**src/rtl/pipe_pkg.sv**
```systemverilog
// Shared defaults, forwarding-select encoding and scoreboard entry type for the
// pipeline hazard controller.
package pipe_pkg;

    localparam int unsigned AW_DEF         = 4;
    localparam int unsigned NSRC_DEF       = 2;
    localparam int unsigned DEPTH_DEF      = 3;
    localparam int unsigned LOAD_STAGE_DEF = 2;
    localparam int unsigned BR_STAGE_DEF   = 2;

    // Register ids are zero-extended to this width inside the scoreboard.
    localparam int unsigned SB_AW_MAX = 8;

    // fwd_sel encoding: 0 = register file, k = result leaving stage k+1.
    localparam int unsigned FWD_RF = 0;

    typedef struct packed {
        logic                 valid;
        logic                 is_load;
        logic [SB_AW_MAX-1:0] dst_id;
    } sb_entry_t;

    function automatic int unsigned fwd_w(input int unsigned depth);
        return (depth > 1) ? $clog2(depth) : 1;
    endfunction

endpackage

```
**src/rtl/fwd_match.sv**
```systemverilog
// Youngest-producer priority encoder for one source operand: returns the
// forwarding stage and whether the producer is a load still short of its data.
module fwd_match
    import pipe_pkg::*;
#(
    parameter int unsigned DEPTH      = DEPTH_DEF,
    parameter int unsigned LOAD_STAGE = LOAD_STAGE_DEF,
    parameter int unsigned FW         = fwd_w(DEPTH_DEF)
) (
    input  logic                  src_en,
    input  logic [SB_AW_MAX-1:0]  src_id,
    input  sb_entry_t [DEPTH:1]   sb,
    output logic [FW-1:0]         stage,
    output logic                  load_haz
);

    // Scan oldest to youngest so the youngest match is the one left standing;
    // a WB match resolves to the register file since it writes through.
    always_comb begin
        stage    = FW'(FWD_RF);
        load_haz = 1'b0;
        for (int k = int'(DEPTH); k >= 1; k--) begin
            if (src_en && sb[k].valid && (sb[k].dst_id == src_id)) begin
                stage    = (k < int'(DEPTH)) ? FW'(k) : FW'(FWD_RF);
                load_haz = sb[k].is_load && (k < int'(LOAD_STAGE));
            end
        end
    end

endmodule

```
**src/rtl/pipe_hazard_ctrl.sv**
```systemverilog
// Pipeline hazard controller: destination scoreboard, forwarding select,
// load-use stall, branch/jump flush and memory freeze with event counters.
module pipe_hazard_ctrl
    import pipe_pkg::*;
#(
    parameter int unsigned AW         = AW_DEF,
    parameter int unsigned NSRC       = NSRC_DEF,
    parameter int unsigned DEPTH      = DEPTH_DEF,
    parameter int unsigned LOAD_STAGE = LOAD_STAGE_DEF,
    parameter int unsigned BR_STAGE   = BR_STAGE_DEF
) (
    input  logic                          CLK,
    input  logic                          RST,
    input  logic                          id_valid,
    input  logic [NSRC-1:0]               id_src_en,
    input  logic [NSRC*AW-1:0]            id_src_id,
    input  logic                          id_dst_en,
    input  logic [AW-1:0]                 id_dst_id,
    input  logic                          id_is_load,
    input  logic                          ex_jump,
    input  logic                          br_taken,
    input  logic                          mem_busy,
    output logic                          pc_write,
    output logic                          ifid_write,
    output logic                          idex_bubble,
    output logic                          flush_ifid,
    output logic                          kill_young,
    output logic [NSRC*fwd_w(DEPTH)-1:0]  fwd_sel,
    output logic [15:0]                   stall_cnt,
    output logic [15:0]                   flush_cnt
);

    localparam int unsigned FW = fwd_w(DEPTH);

    sb_entry_t [DEPTH:1]  sb_q, sb_d;
    logic [NSRC*FW-1:0]   fwd_q, fwd_d;
    logic [NSRC*FW-1:0]   match_k;
    logic [NSRC-1:0]      src_haz;
    logic                 load_use;
    logic [15:0]          stall_q, flush_q;

    for (genvar s = 0; s < int'(NSRC); s++) begin : g_match
        fwd_match #(
            .DEPTH      (DEPTH),
            .LOAD_STAGE (LOAD_STAGE),
            .FW         (FW)
        ) u_fwd_match (
            .src_en   (id_valid & id_src_en[s]),
            .src_id   (SB_AW_MAX'(id_src_id[s*AW +: AW])),
            .sb       (sb_q),
            .stage    (match_k[s*FW +: FW]),
            .load_haz (src_haz[s])
        );
    end

    assign load_use = |src_haz;

    // Priority: freeze > branch > jump > load-use > advance. Reset forces all low.
    always_comb begin
        pc_write    = 1'b0;
        ifid_write  = 1'b0;
        idex_bubble = 1'b0;
        flush_ifid  = 1'b0;
        kill_young  = 1'b0;
        if (!RST && !mem_busy) begin
            if (br_taken) begin
                pc_write    = 1'b1;
                ifid_write  = 1'b1;
                idex_bubble = 1'b1;
                flush_ifid  = 1'b1;
                kill_young  = 1'b1;
            end else if (ex_jump) begin
                pc_write    = 1'b1;
                ifid_write  = 1'b1;
                idex_bubble = 1'b1;
                flush_ifid  = 1'b1;
            end else if (load_use) begin
                idex_bubble = 1'b1;
            end else begin
                pc_write   = 1'b1;
                ifid_write = 1'b1;
            end
        end
    end

    always_comb begin
        sb_d  = sb_q;
        fwd_d = fwd_q;
        if (!mem_busy) begin
            for (int k = int'(DEPTH); k >= 2; k--) begin
                sb_d[k] = sb_q[k-1];
                // Entries younger than the branch stage are wrong-path work.
                if (br_taken && ((k - 1) < int'(BR_STAGE))) begin
                    sb_d[k].valid = 1'b0;
                end
            end
            sb_d[1].valid   = id_valid & id_dst_en & ~idex_bubble & ~flush_ifid;
            sb_d[1].is_load = id_is_load;
            sb_d[1].dst_id  = SB_AW_MAX'(id_dst_id);
            fwd_d           = idex_bubble ? '0 : match_k;
        end
    end

    always_ff @(posedge CLK or posedge RST) begin
        if (RST) begin
            sb_q    <= '0;
            fwd_q   <= '0;
            stall_q <= '0;
            flush_q <= '0;
        end else begin
            sb_q  <= sb_d;
            fwd_q <= fwd_d;
            if (!pc_write && (stall_q != 16'hFFFF)) begin
                stall_q <= stall_q + 16'd1;
            end
            if (flush_ifid && (flush_q != 16'hFFFF)) begin
                flush_q <= flush_q + 16'd1;
            end
        end
    end

    assign fwd_sel   = fwd_q;
    assign stall_cnt = stall_q;
    assign flush_cnt = flush_q;

endmodule

```
**config.mk**
```make
export PLATFORM = ihp-sg13g2
export DESIGN_NAME = pipe_hazard_ctrl
export DESIGN_NICKNAME = d
export VERILOG_FILES = /design/src/rtl/pipe_pkg.sv /design/src/rtl/fwd_match.sv /design/src/rtl/pipe_hazard_ctrl.sv
export SDC_FILE = /design/constraint.sdc
export NUM_CORES = 1
export LEC_CHECK = 0
export ABC_AREA = 1
export BUFFER_PORTS_ARGS = -buffer_cell sg13g2_buf_2
export CORE_ASPECT_RATIO = 1.4
export CORE_MARGIN = 25
export CORE_UTILIZATION = 50
export DETAILED_ROUTE_END_ITERATION = 7
export MAX_ROUTING_LAYER = Metal4
export PLACE_DENSITY = 0.75
export SLEW_MARGIN = 40
export SYNTH_ARGS = -nofsm -noshare
export SYNTH_HDL_FRONTEND = slang
export SYNTH_SLANG_ARGS = --single-unit
export TNS_END_PERCENT = 1
```
**constraint.sdc**
```tcl
create_clock -name CLK -period 4.69 [get_ports CLK]
set_clock_uncertainty 0.05 [all_clocks]
set_input_delay 0.469 -clock CLK [delete_from_list [all_inputs] [get_ports CLK]]
set_output_delay 0.469 -clock CLK [all_outputs]
set_load 0.005 [all_outputs]
```
After elaboration in Yosys (flattened, before gate mapping)
Cells that the tools add are included.
{"block": "totals", "ff_bits": 47, "inputBits": 22, "output_inout_bits": 41, "wordCells": 59}
{"block": "classes", "n_addsub": 2, "eq_ne": 6, "n_mux": 21, "bitwise_logic": 7, "n_reduce_logical": 15}
{"op": "16-bit by 1-bit adder with 16-bit output (second input constant)", "count": 2}
{"op": "16-bit inequality test (second input constant)", "count": 2}
{"op": "4-bit == test", "count": 4}
{"op": "1-bit 2-to-1 mux", "count": 16}
{"op": "1-bit logical AND", "count": 11}
{"op": "2-bit 2-to-1 mux", "count": 4}
{"op": "1-bit bitwise AND", "count": 5}
{"op": "4-bit 2-to-1 mux", "count": 1}
{"op": "1-bit zero test", "count": 3}
{"op": "1-bit NOT", "count": 2}
{"op": "2-bit OR reduction", "count": 1}

Depth between registers and ports, before layout
Gate-level depths: netlist of run 1.
{"block": "depth", "word_depth": 12, "mapped_depth": 11}

By module
Synthesis of run 1 repeated with hierarchy kept, for this count alone.
{"block": "unflattened", "hier_cells": 424, "area_unflattened_um2": 6023.8}
{"module": "pipe_hazard_ctrl", "instances": 1, "cells_each": 294, "area_each_um2": 4898.9, "seq_area_each_um2": 2645.4}
{"module": "fwd_match", "instances": 2, "cells_each": 65, "area_each_um2": 562.5, "seq_area_each_um2": 0.0}

Least setup slack after synthesis of run 1
OpenSTA, ideal clock, no wires.
{"block": "synth_path", "path_kind": "input to output", "startpoint": "in id_src_en[0]", "endpoint": "out pc_write", "t_arrival_ns": 1.477, "required_time_ns": 4.171, "path_slack_ns": 2.694, "cell_stages": 10, "path_cell_list": "nand2_1 -> nor2_1 -> and2_1 -> nand3_1 -> a21oi_1 -> nor2_1 -> nor2_1 -> buf_1 -> inv_1 -> buf_1"}
{"block": "synth_between", "elab_chain_len": 9}
{"element": "start: declaration", "line": "pipe_hazard_ctrl.sv:15", "source": "input logic [NSRC-1:0] id_src_en,"}
{"element": "1-bit bitwise AND", "line": "pipe_hazard_ctrl.sv:48", "source": ".src_en (id_valid & id_src_en[s]),"}
{"element": "1-bit logical AND (2 in series)", "line": "fwd_match.sv:23", "source": "if (src_en && sb[k].valid && (sb[k].dst_id == src_id)) begin"}
{"element": "1-bit 2-to-1 mux", "line": "fwd_match.sv:23"}
{"element": "2-bit OR reduction", "line": "pipe_hazard_ctrl.sv:56", "source": "assign load_use = |src_haz;"}
{"element": "1-bit 2-to-1 mux (4 in series)"}
{"element": "end: declaration", "line": "pipe_hazard_ctrl.sv:23", "source": "output logic pc_write,"}
Every way passes these cells.

Final worst setup path of run 1
{"block": "layout_path", "startpoint": "in id_valid", "endpoint": "out pc_write"}
{"block": "layout_between", "elab_chain_len": 9, "word_cells_on_any_way": 13, "cone_classes": "6 x mux; 2 x bitwise; 5 x reduce/logical"}
{"element": "start: declaration", "line": "pipe_hazard_ctrl.sv:14", "source": "input logic id_valid,"}
{"element": "1-bit bitwise AND", "line": "pipe_hazard_ctrl.sv:48"}
{"element": "1-bit logical AND (2 in series)", "line": "fwd_match.sv:23"}
{"element": "1-bit 2-to-1 mux", "line": "fwd_match.sv:23"}
{"element": "2-bit OR reduction (*)", "line": "pipe_hazard_ctrl.sv:56"}
{"element": "1-bit 2-to-1 mux (*)", "line": "pipe_hazard_ctrl.sv:77", "source": "end else if (load_use) begin"}
{"element": "1-bit 2-to-1 mux (*)", "line": "pipe_hazard_ctrl.sv:72", "source": "end else if (ex_jump) begin"}
{"element": "1-bit 2-to-1 mux (*)", "line": "pipe_hazard_ctrl.sv:66", "source": "if (br_taken) begin"}
{"element": "1-bit 2-to-1 mux (*)", "line": "pipe_hazard_ctrl.sv:65", "source": "if (!RST && !mem_busy) begin"}
Mark *: on every way between the ends. The rest lies on a longest branch, timed or not.

==> flow_summary_export.csv, run 1 <==
group,metric,value,unit
timing,worst_slew_pin_slew,0.3044,ns
global_routing,grt_max_degree,9,
final_layout,antenna_cells,0,
route,wl_per_cell,22.79,microns
place,hpwl,6828,microns
critical_path,crit_type,"primary input to primary output",
critical_path,arrival,1.72,ns
route,final_antenna_net_count,0,
route,route.metal4.wl,96,microns
die,die_height,164.0,microns
global_routing,antenna_found_initial,0,
route,num_vias,1978,
route,wl,8318,microns
critical_path,crit_path_end_kind,"primary output",
timing,min_period_over_period,47.84,%
pwr,p_total,930.4,uW
logic_synthesis,yosysSeqAreaShare,49.65,%
logic_synthesis,synth-seq-cells,47,
timing,fanout_violations,0,
global_routing,overflow,0,
timing,max_freq,445.7,MHz
route,topRoutingLayerUsed,"Metal4",
global_routing,grt_usage,7.774,%
cts,clock_latency,0.22,ns
timing,report.final.slew_viol_count,0,
timing,holdWs,0.2432,ns
timing,final_hold_viol_count,0,
logic_synthesis,avgSynthCellArea,16.22,sq um
route,metal2_length,4807,microns
critical_path,cp-start-kind,"primary input",
logic_synthesis,synth.distinct_cells,23,
timing,layout_min_cycle_time,2.244,ns
final_layout,finalNonFillerCells,365,
die,start_util,52.46,%
global_routing,grt_pass1_wl,13490,microns
route,drc_errors,0,
final_layout,drive_gt1_share,27.40,%
critical_path,worst-path-max-fanout,8,
die,rows,29,
critical_path,required,4.17,ns
cts,cts_root_buf,"buf_4",
route,dr_wl_metal3,3413,microns
place,io_buffer_count,62,
die,core_area,8840,sq um
run_status,outcome,"finished, final reports clean",
timing,setup-violations-final,0,
logic_synthesis,synthesis.area,4638,sq um
logic_synthesis,syn_nets,308,
cts,cts_tree,"done",
die,ios,63,
place,gp_congestion,0.6354,
job,drv_cap,0,
die,die_w,131.4,microns
final_layout,post-route-util,60.63,%
cts,ctsResizeCount,0,
cts,postCtsSetupBuffers,0,
cts,h-tree-depth,3,
final_layout,syn_to_final_growth,15.57,%
pwr,power_density,173.6,nW/um^2
cts,cts_max_path_buffers,2,
timing,setup_tns,0,ns
cts,cts_hold_buf,0,
cts,cts_inserted_buffers,9,
pwr,leakage,0.2481,uW
global_routing,first_global_vias,2109,
route,vias_per_cell,5.419,
die,taps,0,
cts,path_clk_slew,0.04,ns
timing,rsz0062_at_grt,"false",
logic_synthesis,synthCells,286,
pwr,vdd_drop_max,0.001727,V
logic_synthesis,synthFlopType,"dfrbpq_1",
cts,cts_num_sinks,47,
timing,relSlewSlack,87.86,%
route,detail_route.iter0.violations,101,
route,drtPass1Iterations,4,
worst_hold_path,holdCritPathClass,"flip-flop to flip-flop",
logic_synthesis,yosys_warnings,1,
place,place_inst,355,
die,die_area,21540,sq um
final_layout,nets,388,
worst max-delay path: stages:
cell and delay (ns):
buf_2 0.06, nand2_1 0.06, nor2_1 0.07, and2_1 0.10, nand3_1 0.14, a21oi_1 0.15
nor2_1 0.06, nor2_1 0.25, buf_1 0.22, inv_1 0.07, buf_2 0.08
power by group:
part | switching [uW] | internal [uW]
Clock | 82.0 | 71.1
Combinational | 68.1 | 73.7
Sequential | 37.8 | 597
Total | 188 | 742
cell type report:
| type | instances | area, sq um |
|---|---|---|
| clock buffer | 9 | 130.6 |
| fill | 462 | 3480 |
| inverter | 29 | 157.9 |
| sequential | 47 | 2302 |
| clock inverter | 1 | 5.443 |
| timing repair buffer | 78 | 678.6 |
| multi-input combinational | 201 | 2085 |
layout by cell type (no fill, tap or decap):
cell	Yosys	layout
xnor2_1	24	24
xor2_1	16	16
a21oi_1	8	8
o21ai_1	21	21
nor4_1	2	2
nand4_1	4	4
inv_1	29	30
nand3_1	26	26
nor3_1	5	5
nor2_1	19	19
a21o_1	2	2
nor3_2	6	6
nand2_2	23	23
nand2_1	34	34
nand2b_1	2	2
dfrbpq_1	47	47
buf_4	1	9
mux2_1	4	4
and2_1	2	2
nor2b_1	3	3
buf_2	2	62
buf_1	5	16
state kept, by name (all words and copies together), names as in the netlist:
signal,count
flush_cnt,16
fwd_sel,4
sb_q,11
stall_cnt,16
synth_stat cells (5+ instances only):
library cell | instances | area (sq um)
a21oi_1 | 8 | 72.58
buf_1 | 5 | 36.29
dfrbpq_1 | 47 | 2302
inv_1 | 29 | 157.9
nand2_1 | 34 | 246.8
nand2_2 | 23 | 250.4
nand3_1 | 26 | 235.9
nor2_1 | 19 | 137.9
nor3_1 | 5 | 45.36
nor3_2 | 6 | 97.98
o21ai_1 | 21 | 190.5
xnor2_1 | 24 | 348.4
xor2_1 | 16 | 232.2
final timing paths:
path	from	endpoint	slack, ns	cells after the start
max in group asynchronous	RST	sb_q[0]	3.50	4
setup reg to reg	stall_cnt[0]	stall_cnt[0]	2.48	11
hold / removal	fwd_sel[1]	fwd_sel[1]	0.24	2
setup / recovery	id_valid	pc_write	2.45	11
hold reg to reg	fwd_sel[1]	fwd_sel[1]	0.24	2
min in group asynchronous	RST	stall_cnt[3]	0.55	2
per-layer routing:
metal   vias to the layer above  track usage, %
Metal5                        -               -
Metal4                        0               0
Metal3                       16           7.985
Metal2                      846           15.27
Metal1                     1116               -
kinds of logic after synthesis:
kind of cell | Yosys count | synth area share (%)
simple gates | 126 | 24.65
flops | 47 | 49.65
xor+xnor | 40 | 12.52
buf+inv | 38 | 5.399
compound gates | 31 | 6.221
mux | 4 | 1.565
stage by stage:
stage	cell area, sq um	setup WS, ns
after global routing	5360	2.243
after global placement	5224	2.516
after detailed placement	5224	2.466
after CTS	5360	2.450
final	5360	2.446
after floorplan	4638	2.694
(Power assumes the default switching activity.)
==> run 2, diff against run 1 <==
ABC_AREA = 0   (was 1)
CORE_UTILIZATION = 49   (was 50)
PLACE_DENSITY = 0.78   (was 0.75)
clock period = 1.9 ns   (was 4.69 ns; I/O delays follow)
==> run 2 against run 1 <==
Against the previous run:
- sequential share of layout area grew 1.7 points
- routed wire length shrank 0.81%
- non-clock buffer count shrank 1
- synthesized cell count shrank 19%
- register-to-register slack lost 2.2 ns
- via count shrank 7.0%
- sequential power grew to 2.8 times the previous value
- combinational power grew to 3.3 times the previous value
- setup slack lost 2.1 ns
==> flow_summary_export.csv, run 2 <==
group,metric,value,unit
run_status,outcome,"finished, final reports clean",
timing,relSlewSlack,84.03,%
final_layout,final_cell_mix,"buf_2, dfrbpq_1, nand2_1, xor2_1, buf_1",
die,die_w,130.6,microns
route,metal2_length,4468,microns
cts,clock_latency,0.23,ns
pwr,power_frac_comb,18.2,%
cts,cts_max_path_buffers,2,
global_routing,grt_usage,7.825,%
timing,max_freq,629.6,MHz
timing,setup-violations-final,0,
die,die_area,21270,sq um
logic_synthesis,synthCells,231,
route,drtPass1Iterations,4,
pwr,leakage,0.2486,uW
critical_path,crit_path_end_kind,"primary output",
logic_synthesis,synthesis.area,4456,sq um
place,gp_congestion,0.6310,
critical_path,rr_worst_depth,6,
global_routing,grt_max_degree,9,
route,route.metal4.wl,86,microns
final_layout,nets,334,
timing,layout_min_cycle_time,1.588,ns
final_layout,multi_input_area,1978,sq um
critical_path,cp-start-kind,"flip-flop",
critical_path,r2r-start,"stall_cnt[1]",
pwr,cell_internal_pwr,2045,uW
cts,cts_tree,"done",
cts,path_clk_slew,0.05,ns
pwr,p_sw,569.1,uW
timing,rsz0062_at_grt,"false",
timing,report.final.slew_viol_count,0,
final_layout,drive_gt1_share,28.62,%
route,topRoutingLayerUsed,"Metal4",
final_layout,regArea,2302,sq um
logic_synthesis,synthFlopType,"dfrbpq_1",
die,taps,0,
logic_synthesis,syn_nets,253,
worst_hold_path,min-delay-start,"br_taken",
cts,cts_num_sinks,47,
logic_synthesis,synthTopCellsByArea,"dfrbpq_1, xor2_1, mux2_1",
die,ios,63,
route,detail_route.iter0.violations,108,
critical_path,worst-path-max-fanout,8,
route,dr_wl_metal3,3697,microns
route,drc_errors,0,
place,hpwl,6822,microns
global_routing,first_global_vias,1964,
timing,setup_tns,0,ns
global_routing,antenna_found_initial,0,
pwr,switching_share,21.77,%
timing,worst_slew_pin_slew,0.4004,ns
logic_synthesis,yosysTopAreaCellShare,51.67,%
pwr,seqPwrFrac,67.3,%
pwr,power_density,506.9,nW/um^2
place,dp_slack,0.3422,ns
logic_synthesis,synth_common_cells,"dfrbpq_1, nand2_1, xor2_1, xnor2_1, inv_1",
die,start_util,51.02,%
worst_hold_path,whs_path_depth,2,
critical_path,timing.rr.end,"stall_cnt[3]",
die,rows,29,
route,num_vias,1840,
worst_hold_path,holdPathEnd,"sb_q[19]",
logic_synthesis,synth.distinct_cells,30,
logic_synthesis,avgSynthCellArea,19.29,sq um
place,io_buffer_count,62,
final_layout,syn_to_final_growth,15.76,%
timing,fanout_violations,0,
worst_hold_path,holdCritPathClass,"primary input to flip-flop",
route,wl,8251,microns
pwr,clkPwrFrac,14.5,%
pwr,p_total,2615,uW
global_routing,overflow,0,
logic_synthesis,yosysSeqAreaShare,51.67,%
route,vias_per_cell,5.916,
job,drv_cap,0,
place,post_dp_cell_area,5008,sq um
cts,cts_inserted_buffers,9,
logic_synthesis,yosys_warnings,1,
final_layout,final_common_cell,"buf_2",
route,wl_per_cell,26.53,microns
die,core_area,8735,sq um
timing,final_hold_viol_count,0,
final_layout,final_area,5158,sq um
critical_path,crit_type,"flip-flop to primary output",
timing,finalWorstSetupSlack,0.3117,ns
global_routing,grt_pass1_wl,13150,microns
critical_path,required,1.66,ns
timing,min_period_over_period,83.60,%
route,final_antenna_net_count,0,
cts,cts_root_buf,"buf_4",
final_layout,antenna_cells,0,
pwr,vdd_drop_max,0.003388,V
critical_path,arrival,1.35,ns
final_layout,nFillCells,467,
logic_synthesis,synth-seq-cells,47,
logic_synthesis,yosys.area.top_type,"dfrbpq_1",
cts,cts_hold_buf,0,
critical_path,reg2reg_slack,0.33,ns
die,die_height,162.8,microns
logic_synthesis,yosysMostFrequentCell,"dfrbpq_1",
cts,h-tree-depth,3,
[run 2: changes by cell type in the layout (fill, tap and decap cells not counted), moves of 8 or more]
| cell | before | now |
|---|---|---|
| inv_1 | 30 | 14 |
| mux2_1 | 4 | 12 |
| nand2_1 | 34 | 25 |
| nand2_2 | 23 | 0 |
| nand3_1 | 26 | 9 |
| nor2_1 | 19 | 4 |
| o21ai_1 | 21 | 10 |
| xnor2_1 | 24 | 14 |
| xor2_1 | 16 | 25 |
[run 2: final cells by class]
class	count	share of cell area [%]
multi-input cells	164	38.34
clock inverters	1	0.1055
inverters	13	1.372
flip-flops and latches	47	44.64
clock buffers	9	2.533
repair buffers	77	13.01
[run 2: repair_timing]
item / in CTS / in global routing
resized for setup: 0 / 0
setup buffers: 0 / 2
endpoints found under the setup margin: 0 / 1
[run 2: logic make-up after synthesis]
group,after synthesis,share of synthesized area (%)
XOR/XNOR,39,12.70
AO/OA/AOI/OAI,19,4.233
flip-flops,47,51.67
AND/OR/NAND/NOR,94,22.56
multiplexers,12,4.886
buffers and inverters,20,3.950
[run 2: worst max-delay path: stages, from the launching register on]
cell and delay, ns:
dfrbpq_1 0.23, xor2_1 0.21, nor4_2 0.08, a221oi_1 0.23, buf_1 0.24, buf_2 0.13
[run 2: power by group through the flow]
stage / combinational (uW) / sequential, uW / clock [uW]
final: 475 / 1760 / 380
after global routing: 530 / 1790 / 427
after CTS: 487 / 1760 / 392
after detailed placement: 485 / 1780 / 0
after global placement: 474 / 1770 / 0
after floorplan: 256 / 1750 / 0
[run 2: worst max-delay path by stage]
stage                     cells past startpoint            to         start
after floorplan                               4    fwd_sel[1]           RST
after CTS                                     5    ifid_write       sb_q[1]
after global routing                          5    ifid_write       sb_q[1]
after detailed placement                      6    ifid_write      br_taken
final                                         5    ifid_write       sb_q[1]
after global placement                        6  stall_cnt[0]  stall_cnt[2]
[run 2: routing by layer]
layer	global-route usage, %	vias to the layer above
Metal5	-	-
Metal4	0	0
Metal3	8.855	20
Metal2	14.28	823
Metal1	-	997
[run 2: stage by stage]
| stage | util, % | hold WS (ns) | cells |
|---|---|---|---|
| after floorplan | - | 0.2175 | 231 |
| after global placement | 57.33 | 0.2266 | 299 |
| after detailed placement | 57.33 | 0.2244 | 299 |
| after CTS | 58.89 | 0.04893 | 309 |
| after global routing | 59.06 | 0.04206 | 311 |
| final | 59.06 | 0.06020 | 311 |
==> run 3, diff against run 2 <==
clock period = 1.3 ns   (was 1.9 ns; I/O delays follow)
==> run 3 against run 2 <==
Against the previous run:
- the run now ends with setup timing unresolved
- routed wire length increased by 6.6%
- non-clock buffer count grew 34
- die area did not move
- highest routed layer unchanged
==> flow_summary_export.csv, run 3 (synthesis results as in run 2) <==
group,metric,value,unit
die,core_area,8735,sq um
route,detail_route.iter0.violations,115,
final_layout,nets,368,
final_layout,regArea,2312,sq um
cts,cts_max_path_buffers,2,
route,final_antenna_net_count,0,
critical_path,reg2reg_slack,-0.05,ns
route,num_vias,2006,
route,drc_errors,0,
pwr,cell_internal_pwr,3057,uW
run_status,violations,"setup timing",
cts,cts_hold_buf,0,
timing,finalWorstSetupSlack,-0.04812,ns
worst_hold_path,holdCritPathClass,"primary input to flip-flop",
timing,setup_tns,-0.2056,ns
die,die_w,130.6,microns
die,die_height,162.8,microns
global_routing,first_global_vias,2110,
cts,clock_latency,0.24,ns
timing,fanout_violations,0,
critical_path,worst-path-max-fanout,5,
route,wl_per_cell,25.50,microns
critical_path,rr_worst_depth,8,
route,metal2_length,4960,microns
final_layout,multi_input_area,2005,sq um
place,hpwl,7091,microns
route,wl,8798,microns
critical_path,crit_type,"flip-flop to flip-flop",
die,die_area,21270,sq um
pwr,power_frac_comb,21.0,%
timing,min_period_over_period,103.7,%
timing,rsz0062_at_grt,"true",
global_routing,antenna_found_initial,0,
route,route.metal4.wl,171,microns
timing,setup-violations-final,6,
cts,cts_tree,"done",
critical_path,r2r-start,"sb_q[2]",
pwr,p_total,3930,uW
timing,max_freq,741.8,MHz
final_layout,finalNonFillerCells,345,
place,gp_congestion,0.6460,
final_layout,post-route-util,63.86,%
die,ios,63,
die,rows,29,
final_layout,drive_gt1_share,31.01,%
route,vias_per_cell,5.814,
final_layout,antenna_cells,0,
place,dp_slack,-0.02139,ns
global_routing,grt_pass1_wl,13780,microns
timing,final_hold_viol_count,0,
final_layout,final_common_cell,"buf_2",
pwr,vdd_drop_max,0.004816,V
final_layout,final_cell_mix,"buf_2, dfrbpq_1, buf_1, xor2_1, nand2_1",
cts,cts_inserted_buffers,9,
final_layout,nFillCells,430,
pwr,power_density,704.6,nW/um^2
route,drtPass1Iterations,4,
critical_path,required,1.36,ns
critical_path,critPathCapture,"stall_cnt[10]",
job,drv_cap,0,
cts,h-tree-depth,3,
cts,cts_root_buf,"buf_4",
timing,layout_min_cycle_time,1.348,ns
cts,path_clk_slew,0.05,ns
cts,cts_num_sinks,47,
die,taps,0,
timing,relSlewSlack,90.43,%
global_routing,grt_usage,8.113,%
place,place_inst,323,
critical_path,setup.worst_path.start,"sb_q[2]",
critical_path,cp-start-kind,"flip-flop",
critical_path,timing.rr.end,"stall_cnt[10]",
pwr,p_sw,872.6,uW
timing,report.final.slew_viol_count,0,
die,start_util,51.02,%
critical_path,crit_path_end_kind,"flip-flop",
timing,worst_slew_pin_slew,0.2400,ns
pwr,clkPwrFrac,14.1,%
place,io_buffer_count,62,
global_routing,overflow,0,
run_status,outcome,"finished, violations left",
pwr,switching_share,22.20,%
route,dr_wl_metal3,3667,microns
pwr,leakage,0.2335,uW
critical_path,arrival,1.41,ns
global_routing,grt_max_degree,9,
final_layout,syn_to_final_growth,25.16,%
pwr,seqPwrFrac,64.9,%
-- run 3: cell types whose count changed in the layout (fill, tap and decap cells not counted), sizes merged --
cell / before / now
buf: 86 / 120
-- run 3: layout make-up --
type                    instances  share of cell area (%)
clock buffers                   9                   2.342
clock inverters                 1                 0.09759
flip-flops and latches         47                   41.44
multi-input cells             164                   35.95
repair buffers                111                   18.87
inverters                      13                   1.301
-- run 3: metal layers --
layer	vias to the layer above	GRT usage, %	part of all wire (%)
Metal1	1069	-	-
Metal5	-	-	0
Metal4	0	0	1.9
Metal2	900	15.22	56
Metal3	37	8.872	42
-- run 3: through the flow --
step / cell area [sq um] / hold WS (ns)
finish: 5577 / 0.02387
detailed placement: 5218 / 0.2301
floorplan: 4458 / 0.1610
global route: 5577 / 0.007785
CTS: 5458 / 0.006424
global placement: 5218 / 0.2264
-- run 3: what timing repair did --
action | in CTS | in global routing
resized for setup | 9 | 10
setup endpoints to repair | 5 | 19
setup buffers | 10 | 2
pin swaps | 10 | 12
-- run 3: how the worst min path moves through the flow --
stage / startpoint / to / slack, ns / cells after the start
after floorplan: br_taken / sb_q[19] / 0.16 / 1
after global placement: stall_cnt[7] / stall_cnt[7] / 0.23 / 1
after detailed placement: stall_cnt[7] / stall_cnt[7] / 0.23 / 1
after CTS: id_dst_en / sb_q[9] / 0.006 / 3
after global routing: id_dst_id[2] / sb_q[2] / 0.008 / 2
final: id_dst_en / sb_q[9] / 0.02 / 3
-- run 3: power groups by stage --
| stage | registers [uW] | logic (uW) | clock network (uW) |
|---|---|---|---|
| floorplan | 2560 | 375 | 0 |
| global placement | 2550 | 781 | 0 |
| detailed placement | 2560 | 803 | 0 |
| CTS | 2540 | 822 | 575 |
| global route | 2580 | 914 | 625 |
| finish | 2550 | 825 | 556 |
-- run 3: critical path, stage by stage (launching register included) --
cell	delay [ns]
dfrbpq_2	0.21
xor2_1	0.12
nor4_2	0.13
a221oi_1	0.14
buf_8	0.12
buf_16	0.08
buf_2	0.09
nor4_2	0.16
xor2_1	0.13
